**src/rtl/axis_uart_tx.sv**
```systemverilog
// axis_uart_tx: AXI-Stream sink with a small word FIFO feeding an 8N1 UART
// transmitter. Each word goes out as DATA_WIDTH/8 bytes, LSB byte first,
// frames packed back to back with no idle gap while data is available.
module axis_uart_tx #(
  parameter int DATA_WIDTH = 64,
  parameter int CLK_FREQ   = 100000000,
  parameter int BAUD       = 115200,
  parameter int FIFO_DEPTH = 4
) (
  input  logic                  clk,
  input  logic                  rst,
  input  logic [DATA_WIDTH-1:0] s_tdata,
  input  logic                  s_tvalid,
  output logic                  s_tready,
  output logic                  uart_tx,
  output logic                  busy
);

  localparam int CPB = CLK_FREQ / BAUD;
  localparam int NB  = DATA_WIDTH / 8;
  localparam int CW  = (CPB > 1) ? $clog2(CPB) : 1;
  localparam int AW  = (FIFO_DEPTH > 1) ? $clog2(FIFO_DEPTH) : 1;
  localparam int PW  = AW + 1;
  localparam int BW  = (NB > 1) ? $clog2(NB) : 1;

  localparam logic [CW-1:0] CNT_MAX   = CW'(CPB - 1);
  localparam logic [BW-1:0] BYTE_LAST = BW'(NB - 1);
  localparam logic [PW-1:0] FULL_OCC  = PW'(FIFO_DEPTH);

  generate
    if (DATA_WIDTH <= 0 || (DATA_WIDTH % 8) != 0) begin : g_bad_width
      $error("axis_uart_tx: DATA_WIDTH must be a non-zero multiple of 8");
    end
    if (CPB < 2) begin : g_bad_baud
      $error("axis_uart_tx: CLK_FREQ/BAUD must be at least 2");
    end
    if (FIFO_DEPTH < 2 || (FIFO_DEPTH & (FIFO_DEPTH - 1)) != 0) begin : g_bad_depth
      $error("axis_uart_tx: FIFO_DEPTH must be a power of two >= 2");
    end
  endgenerate

  typedef enum logic [1:0] {S_IDLE, S_START, S_DATA, S_STOP} state_t;

  // FIFO storage and pointers (extra wrap bit separates full from empty)
  logic [DATA_WIDTH-1:0] mem_q [FIFO_DEPTH];
  logic [PW-1:0]         wr_q, wr_d, rd_q, rd_d;
  logic                  push, pop, fifo_empty;
  logic [DATA_WIDTH-1:0] head;

  // Transmitter state
  state_t                state_q, state_d;
  logic [CW-1:0]         cnt_q, cnt_d;
  logic [2:0]            bit_q, bit_d;
  logic [BW-1:0]         byte_q, byte_d;
  logic [DATA_WIDTH-1:0] sh_q, sh_d;
  logic                  tx_q, tx_d;
  logic                  tready_q, tready_d;
  logic                  busy_q, busy_d;
  logic                  baud_wrap;

  assign push       = s_tvalid && tready_q;
  assign fifo_empty = (wr_q == rd_q);
  assign head       = mem_q[rd_q[AW-1:0]];
  assign baud_wrap  = (cnt_q == CNT_MAX);

  // Frame sequencing: the shifter always presents the current bit at sh_q[0];
  // after the 8th data bit the next byte of the word is already at the bottom.
  always_comb begin
    state_d = state_q;
    cnt_d   = cnt_q;
    bit_d   = bit_q;
    byte_d  = byte_q;
    sh_d    = sh_q;
    tx_d    = tx_q;
    pop     = 1'b0;
    case (state_q)
      S_IDLE: begin
        tx_d  = 1'b1;
        cnt_d = '0;
        if (!fifo_empty) begin
          pop     = 1'b1;
          sh_d    = head;
          byte_d  = '0;
          bit_d   = '0;
          state_d = S_START;
          tx_d    = 1'b0;
        end
      end
      S_START: begin
        if (baud_wrap) begin
          cnt_d   = '0;
          bit_d   = '0;
          state_d = S_DATA;
          tx_d    = sh_q[0];
        end else begin
          cnt_d = cnt_q + CW'(1);
        end
      end
      S_DATA: begin
        if (baud_wrap) begin
          cnt_d = '0;
          sh_d  = sh_q >> 1;
          if (bit_q == 3'd7) begin
            state_d = S_STOP;
            tx_d    = 1'b1;
          end else begin
            bit_d = bit_q + 3'd1;
            tx_d  = sh_q[1];
          end
        end else begin
          cnt_d = cnt_q + CW'(1);
        end
      end
      S_STOP: begin
        if (baud_wrap) begin
          cnt_d = '0;
          bit_d = '0;
          if (byte_q != BYTE_LAST) begin
            byte_d  = byte_q + BW'(1);
            state_d = S_START;
            tx_d    = 1'b0;
          end else if (!fifo_empty) begin
            pop     = 1'b1;
            sh_d    = head;
            byte_d  = '0;
            state_d = S_START;
            tx_d    = 1'b0;
          end else begin
            state_d = S_IDLE;
            tx_d    = 1'b1;
          end
        end else begin
          cnt_d = cnt_q + CW'(1);
        end
      end
      default: begin
        state_d = S_IDLE;
        tx_d    = 1'b1;
      end
    endcase
  end

  // Pointer update plus look-ahead ready/busy, so both outputs can be registered
  always_comb begin
    wr_d     = wr_q + PW'(push);
    rd_d     = rd_q + PW'(pop);
    tready_d = ((wr_d - rd_d) != FULL_OCC);
    busy_d   = (wr_d != rd_d) || (state_d != S_IDLE);
  end

  // FIFO data write; contents need no reset since pointers gate visibility
  always_ff @(posedge clk) begin
    if (push) mem_q[wr_q[AW-1:0]] <= s_tdata;
  end

  // Control and output registers
  always_ff @(posedge clk or posedge rst) begin
    if (rst) begin
      wr_q     <= '0;
      rd_q     <= '0;
      state_q  <= S_IDLE;
      cnt_q    <= '0;
      bit_q    <= '0;
      byte_q   <= '0;
      sh_q     <= '0;
      tx_q     <= 1'b1;
      tready_q <= 1'b0;
      busy_q   <= 1'b0;
    end else begin
      wr_q     <= wr_d;
      rd_q     <= rd_d;
      state_q  <= state_d;
      cnt_q    <= cnt_d;
      bit_q    <= bit_d;
      byte_q   <= byte_d;
      sh_q     <= sh_d;
      tx_q     <= tx_d;
      tready_q <= tready_d;
      busy_q   <= busy_d;
    end
  end

  assign s_tready = tready_q;
  assign uart_tx  = tx_q;
  assign busy     = busy_q;

endmodule

```
**config.mk**
```make
export PLATFORM = ihp-sg13g2
export DESIGN_NAME = axis_uart_tx
export DESIGN_NICKNAME = d
export VERILOG_FILES = /design/src/rtl/axis_uart_tx.sv
export SDC_FILE = /design/constraint.sdc
export NUM_CORES = 1
export LEC_CHECK = 0
export BUFFER_PORTS_ARGS = -buffer_cell sg13g2_buf_2
export CORE_ASPECT_RATIO = 1.1
export CORE_UTILIZATION = 40
export CTS_CLUSTER_DIAMETER = 150
export DETAILED_ROUTE_END_ITERATION = 8
export SLEW_MARGIN = 5
export SYNTH_ARGS = -nofsm -noshare
export SYNTH_HDL_FRONTEND = slang
export SYNTH_SLANG_ARGS = --single-unit
```
**constraint.sdc**
```tcl
create_clock -name clk -period 4.1 [get_ports clk]
set_input_delay 0.205 -clock clk [delete_from_list [all_inputs] [get_ports clk]]
set_output_delay 0.205 -clock clk [all_outputs]
set_load 0.005 [all_outputs]
```
# Yosys cells after proc, flatten, opt, wreduce, memory -nomap -nowiden
# Memories as Yosys holds them, arrays and structs flattened.
# Index checks and enable logic that the tools add are counted.
[classes]
add_sub_neg = 6
n_eq_ne = 16
muxes = 37
reduce_logical = 12
[op_table]
columns = ["cell", "n"]
rows = [
  ["$mux W64", 4],
  ["$pmux W64 S3", 1],
  ["$mux W3", 7],
  ["$pmux W10 S2", 1],
  ["$mux W1", 13],
  ["$ne A2 B2 Y1 const B", 6],
  ["$add A10 B1 Y10 const B", 1],
  ["$eq A10 B10 Y1 const B", 1],
  ["$mux W10", 1],
  ["$mux W2", 5],
  ["$pmux W3 S3", 1],
  ["$pmux W2 S4", 1],
  ["$reduce_and A4 Y1", 2],
  ["$add A3 B1 Y3", 2],
  ["$add A3 B1 Y3 const B", 2],
  ["$ne A3 B3 Y1 const B", 2],
  ["$pmux W3 S2", 1],
  ["$eq A2 B2 Y1 const B", 2],
  ["$pmux W1 S4", 1],
  ["$reduce_bool A2 Y1", 2],
  ["$eq A3 B3 Y1", 1],
  ["$eq A3 B3 Y1 const B", 1],
  ["$ne A3 B3 Y1", 1],
  ["$reduce_and A3 Y1", 1],
  ["11 further kinds", 11],
]
[totals]
regBits = 91
mem_bits_rw = 256
in_bits = 67
output_inout_bits = 3
elab_cells = 82
memories = 1
[memory_table]
columns = ["name", "depth", "width", "rd", "rd_ports_with_merged_regs", "wr", "line", "text"]
rows = [
  ["mem_q", 4, 64, 1, 0, 1, "45", "logic [DATA_WIDTH-1:0] mem_q [FIFO_DEPTH];"],
]

# Logic depth before layout (Yosys ltp)
# Gate-level depths: netlist of run 1.
[logic_depth]
depth_word = 8
mapped_depth = 10
ltp_nobuf = 7

# Worst setup path after synthesis of run 1
# No wires, ideal clock.
[synth_timing]
path_kind = "reg-to-reg"
from = "register rd_q[1]"
to = "register sh_q[0]"
setup_time_ps = 121
arrival_ps = 1154
required_time_ps = 3979
path_slack_ps = 2825
path_stages_with_launch = 11
path_buffers = 5
period_less_slack_ps = 1275
cell_sequence = "dfrbpq_1 buf_8 xnor2_1 and3_1 buf_8 o21ai_1 a22oi_1 buf_8 buf_16 buf_16 o21ai_1"
[synth_between]
elab_chain_len = 5
elab_cells_between_ends = 6
classes_between = "eq/ne (1); mux (4); memory (1)"
[synth_rtl]
columns = ["element", "line", "text"]
rows = [
  ["start: declaration", "46", "logic [PW-1:0] wr_q, wr_d, rd_q, rd_d;"],
  ["start signal: assignment", "171", "rd_q <= rd_d;"],
  ["$mem_v2 Z4 W64 / $eq A3 B3 Y1 (equally long branches)", "n/a", ""],
  ["$mux W64 *", "80, 122", ""],
  ["$mux W64", "118", "if (byte_q != BYTE_LAST) begin"],
  ["$mux W64", "115", "if (baud_wrap) begin"],
  ["$pmux W64 S3 *", "76", "case (state_q)"],
  ["end signal: assignment", "165", "sh_q <= '0;"],
  ["end signal: assignment", "176", "sh_q <= sh_d;"],
  ["end: declaration", "55", "logic [DATA_WIDTH-1:0] sh_q, sh_d;"],
]
# Every way passes the cells marked *; elsewhere a longest branch is shown, timed or not. The select of a mux whose other input is x is not followed.
# A chain may end at the register's enable or synchronous reset.

# Worst setup path after layout of run 1
[layout_timing]
from = "register rd_q[0]"
to = "register sh_q[29]"
# Same word-level chain as after synthesis.

==> flow_metrics.py, run 1 <==
metrics = {
    "run_status": {
        "run_status": "complete, no violations",
    },
    "timing": {
        "layout_min_cycle_time_ns": 2.42,
        "slew_violations": 0,
        "timing.final.setup_violations": 0,
        "worst_slew_pin_slew_ns": 0.644,
        "final.setup.tns_ns": 0,
        "max_frequency_ghz": 0.413,
        "layout_worst_path_cycle_share": 0.591,
        "holdWs_ns": 0.144,
        "pins_over_their_fanout_limit": 0,
        "relative_slew_slack": 0.743,
        "grt_setup_unrepaired": "false",
        "timing.clock.skew_ns": 0.00845,
        "final_hold_violating_endpoints": 0,
    },
    "floorplan": {
        "taps": 0,
        "core_area_um2": 71400,
        "io_pins": 70,
        "start_util": 0.403,
        "floorplan.rows": 74,
        "die_area_um2": 92100,
        "die_height_um": 317,
        "fp.dieW_um": 291,
    },
    "global_route": {
        "grt_max_degree": 9,
        "overflow": 0,
        "antenna_found_initial": 0,
        "grt.total_usage": 0.0655,
        "first_global_vias": 10273,
        "first_pass_grt_wire_length_um": 71700,
    },
    "routing": {
        "postRouteAntennaNets": 0,
        "vias": 9398,
        "routed-wl-metal4_um": 240,
        "wire_per_inst_um": 29.0,
        "dr_wl_metal3_um": 20500,
        "dr.pass1.iters": 4,
        "routed.top_layer": "Metal5",
        "wl_um": 45500,
        "drc_errors": 0,
        "drt-metal2-wl_um": 24800,
        "routed_via_density": 5.99,
        "dr.first_iter.drc_count": 340,
    },
    "worst_setup_path": {
        "cp_slowest_stage_delay_ns": 0.41,
        "regToRegSetupSlack_ns": 1.68,
        "crit_chain": "buf_1, buf_1, buf_1, buf_1, mux4_1, and2_1, a21oi_1, o21ai_1",
        "start_kind": "flop",
        "worstPathRequired_ns": 4.25,
        "critical-path-slowest-cell": "buf_1",
        "crit_path_end_kind": "flop",
        "worst-setup-path-type": "flop to flop",
        "critical_path.n_buffers_inverters": 4,
        "critPathTopFamily": "buffers and inverters",
        "worstPathMaxFanout": 8,
        "critical_path_arrival_ns": 2.57,
        "timing.critical_path.mode_cell": "buf_1",
    },
    "synth": {
        "synthCells": 1157,
        "post_synth_instance_area_um2": 28800,
        "yosys_most_used_dff": "dfrbpq_1",
        "ys_seq_elements": 347,
        "synth.lib_cells_used.distinct": 31,
        "avgSynthCellArea_um2": 24.9,
        "ys_seq_area_frac": 0.590,
        "number_of_warnings_printed_during_yosys_synthesis": 1,
    },
    "clocking": {
        "postCtsSetupRepairBufs": 0,
        "hold_buffers": 0,
        "cts_tree": "done",
        "tritoncts_num_sinks": 347,
        "cts_max_path_buffers": 3,
        "numCtsBuffers": 53,
        "htreeDepth": 3,
        "cts.reportedPaths.clkPinSlew_ns": 0.02,
        "clock_latency_ns": 0.28,
        "clk_root_buffer_cell": "buf_16",
        "quantity_of_gates_resized_following_cts": 0,
    },
    "run": {
        "cap_violations": 0,
    },
    "min_path": {
        "timing.hold.worst.class": "input port to flop",
    },
    "final_layout": {
        "number_of_nets_in_the_layout": 1633,
        "fillers": 3954,
        "post_route_cells_drive_above_1_share": 0.0847,
        "area.growth.synth_to_final_pct": 16.9,
        "antennaDiodeCount": 0,
    },
    "place": {
        "detailed_place_hpwl_um": 33600,
        "io_buffer_count": 69,
        "place_congestion": 0.463,
    },
    "power": {
        "pwr_density_cell_nw_per_um2": 383,
        "leakagePower_nw": 2590,
        "ir_drop_mv": 7.31,
    },
}
-- cell usage in the layout, fill, tap and decap left out, drive strengths merged --
master	synthesis	layout
dfrbpq	347	347
mux2	258	258
tiehi	1	256
buf	89	245
nand2	78	78
a21oi	75	75
o21ai	71	71
and2	69	69
mux4	64	64
nor2	21	21
xnor2	11	11
nand3	11	11
nand4	11	11
inv	8	10
xor2	9	9
or2	6	6
nand2b	6	6
nor3	6	6
a22oi	3	3
nor2b	3	3
a21o	3	3
nor4	3	3
and4	2	2
and3	1	1
nand3b	1	1
-- cell usage after synthesis, drive strengths merged (2+ instances only) --
cell type / number / area, um2
dfrbpq: 347 / 17000
mux2: 258 / 4680
buf: 89 / 1090
nand2: 78 / 566
a21oi: 75 / 691
o21ai: 71 / 644
and2: 69 / 626
mux4: 64 / 2440
nor2: 21 / 152
nand3: 11 / 99.8
nand4: 11 / 120
xnor2: 11 / 160
xor2: 9 / 131
inv: 8 / 43.5
nand2b: 6 / 54.4
nor3: 6 / 54.4
or2: 6 / 54.4
a21o: 3 / 38.1
a22oi: 3 / 32.5
nor2b: 3 / 27.2
nor4: 3 / 54.4
and4: 2 / 29.0
-- power breakdown --
| part | switching, W | internal, W |
|---|---|---|
| Combinational | 0.00102 | 0.00177 |
| Sequential | 0.000531 | 0.00655 |
| Clock | 0.00101 | 0.00202 |
| Total | 0.00255 | 0.0103 |
-- sequential cells by signal (all words and copies together), names as in the netlist --
register	count
mem_q	256
sh_q	64
cnt_q	10
bit_q	3
byte_q	3
rd_q	3
wr_q	3
state_q	2
busy	1
s_tready	1
uart_tx	1
-- cell families after synthesis --
family | Yosys count | synth area share
multiplexers | 322 | 0.247
AO/OA/AOI/OAI | 152 | 0.0488
other | 1 | 0.000252
flip-flops | 347 | 0.590
XOR/XNOR | 20 | 0.0101
buffers and inverters | 97 | 0.0393
AND/OR/NAND/NOR | 218 | 0.0647
-- worst paths after layout --
path / to / depth (start not counted) / from
max: sh_q[29] / 8 / rd_q[0]
min: mem_q[3][8] / 2 / s_tdata[8]
max reg2reg: sh_q[29] / 8 / rd_q[0]
min reg2reg: sh_q[27] / 2 / sh_q[27]
max in group asynchronous: sh_q[62] / 7 / rst
min in group asynchronous: sh_q[24] / 2 / rst
-- through the flow --
step | util | worst slack, ns | total power (W) | std cells | area (um2)
after global routing | 0.471 | 1.42 | 0.0134 | 1570 | 33700
final | 0.471 | 1.68 | 0.0129 | 1570 | 33700
after CTS | 0.471 | 1.63 | 0.0130 | 1570 | 33700
after floorplan | - | 2.12 | 0.00928 | 1412 | 30700
after detailed placement | 0.435 | 1.62 | 0.00992 | 1511 | 31100
after global placement | 0.435 | 1.68 | 0.00986 | 1511 | 31100
-- area by class of cell --
class	count	area, um2	area share
Sequential cell	347	17000	0.505
Multi-Input combinational cell	712	10700	0.317
Clock buffer	57	2590	0.0768
Tie cell	256	1860	0.0552
Timing Repair Buffer	188	1490	0.0443
Inverter	8	43.5	0.00129
Clock inverter	2	16.3	0.000485
-- routing by layer --
layer,global-route usage,vias to the layer above
Metal4,0,4
Metal1,-,5060
Metal2,0.161,4274
Metal3,0.106,60
Metal5,0,-
Note: power is estimated with default switching activity, not from simulation.
==> inputs of run 2 (changes only) <==
Clock period 4.1 ns to 2.4 ns, I/O delays scaled along.
==> flow_metrics.py, run 2 (synthesis results as in run 1) <==
metrics = {
    "clocking": {
        "cts.reportedPaths.clkPinSlew_ns": 0.02,
        "htreeDepth": 3,
        "clock_latency_ns": 0.27,
        "cts_tree": "done",
        "quantity_of_gates_resized_following_cts": 0,
        "hold_buffers": 0,
        "tritoncts_num_sinks": 347,
        "clk_root_buffer_cell": "buf_16",
        "numCtsBuffers": 53,
        "cts_max_path_buffers": 3,
        "postCtsSetupRepairBufs": 0,
    },
    "timing": {
        "grt_setup_unrepaired": "false",
        "relative_slew_slack": 0.788,
        "final_hold_violating_endpoints": 0,
        "pins_over_their_fanout_limit": 0,
        "layout_worst_path_cycle_share": 0.753,
        "max_frequency_ghz": 0.553,
        "layout_min_cycle_time_ns": 1.81,
        "timing.final.setup_violations": 0,
        "slew_violations": 0,
        "final.setup.tns_ns": 0,
        "worst_slew_pin_slew_ns": 0.532,
        "timing.clock.skew_ns": 0.00491,
    },
    "worst_setup_path": {
        "worstPathMaxFanout": 8,
        "worst-setup-path-type": "flop to flop",
        "crit_chain": "xnor2_1, and3_1, o21ai_1, a22oi_1, buf_1, buf_1, buf_1, nand2_1, o21ai_1",
        "worstPathRequired_ns": 2.54,
        "critical_path_arrival_ns": 1.95,
        "crit_path_end_kind": "flop",
        "critPathTopFamily": "buffers and inverters",
        "critical_path.n_buffers_inverters": 3,
        "cp_slowest_stage_delay_ns": 0.27,
        "timing.critical_path.mode_cell": "buf_1",
        "start_kind": "flop",
        "critical-path-slowest-cell": "and3_1",
    },
    "routing": {
        "dr.first_iter.drc_count": 319,
        "dr.pass1.iters": 4,
        "routed_via_density": 5.91,
        "vias": 9363,
        "postRouteAntennaNets": 0,
        "drc_errors": 0,
        "wire_per_inst_um": 28.8,
        "wl_um": 45600,
    },
    "final_layout": {
        "area.growth.synth_to_final_pct": 17.6,
        "post_route_cells_drive_above_1_share": 0.0927,
        "most-common-layout-cells": "dfrbpq_1 (347), mux2_1 (258), tiehi (256)",
        "fillers": 3898,
        "largest_register_ffs": 256,
        "most_common_library_cell_in_the_layout_ignoring_fill_and_taps": "dfrbpq_1",
        "number_of_nets_in_the_layout": 1648,
        "antennaDiodeCount": 0,
    },
    "power": {
        "final_total_power_w": 0.0221,
        "pwr_density_cell_nw_per_um2": 652,
        "ir_drop_mv": 10.5,
        "leakagePower_nw": 2590,
    },
    "floorplan": {
        "floorplan.rows": 74,
        "die_height_um": 317,
        "taps": 0,
        "start_util": 0.403,
        "die_area_um2": 92100,
        "core_area_um2": 71400,
        "io_pins": 70,
        "fp.dieW_um": 291,
    },
    "global_route": {
        "first_pass_grt_wire_length_um": 71400,
        "antenna_found_initial": 0,
        "grt_max_degree": 9,
        "grt.total_usage": 0.0651,
        "overflow": 0,
        "first_global_vias": 10403,
    },
    "place": {
        "place_congestion": 0.466,
        "detailed_place_hpwl_um": 33700,
        "io_buffer_count": 69,
    },
    "run": {
        "cap_violations": 0,
    },
    "run_status": {
        "run_status": "complete, no violations",
    },
    "min_path": {
        "timing.hold.worst.class": "input port to flop",
    },
}
## run 2: routing by layer
metal / wire length, um / part of all wire / vias to the layer above / track usage
Metal1: - / - / 5096 / -
Metal2: 25000 / 0.55 / 4218 / 0.161
Metal3: 20300 / 0.45 / 49 / 0.105
Metal4: 317 / 0.0070 / 0 / 0
Metal5: 0 / 0 / - / 0
## run 2: worst paths after layout
| check | from | to | slack, ns | cells past startpoint |
|---|---|---|---|---|
| setup / recovery | rd_q[1] | sh_q[43] | 0.59 | 9 |
| hold / removal | s_tdata[40] | mem_q[2][40] | 0.06 | 2 |
| setup reg to reg | rd_q[1] | sh_q[43] | 0.59 | 9 |
| hold reg to reg | sh_q[55] | sh_q[55] | 0.28 | 2 |
| max in group asynchronous | rst | sh_q[34] | 1.48 | 5 |
| min in group asynchronous | rst | sh_q[21] | 0.23 | 2 |
## run 2: where the power goes
group	internal, W	total [W]	switching, W
registers	0.0112	0.0121	0.000897
logic	0.00306	0.00480	0.00174
clock network	0.00348	0.00521	0.00172
## run 2: stage by stage
step	hold slack [ns]	utilization	std cells	cell area [um2]	setup slack [ns]
2_1_floorplan	0.249	-	1412	30700	0.501
3_3_place_gp	0.272	0.438	1526	31300	0.615
3_5_place_dp	0.277	0.438	1526	31300	0.578
4_1_cts	0.0177	0.474	1585	33900	0.568
5_1_grt	0.0170	0.474	1585	33900	0.418
6_report	0.0628	0.474	1585	33900	0.593
## run 2: area by class of cell
| type | instances | area [um2] | share of cell area |
|---|---|---|---|
| sequential | 347 | 17000 | 0.502 |
| multi-input combinational | 712 | 10700 | 0.315 |
| clock buffer | 58 | 2610 | 0.0770 |
| tie | 256 | 1860 | 0.0548 |
| timing repair buffer | 203 | 1680 | 0.0496 |
| inverter | 8 | 43.5 | 0.00129 |
| clock inverter | 1 | 7.26 | 0.000214 |
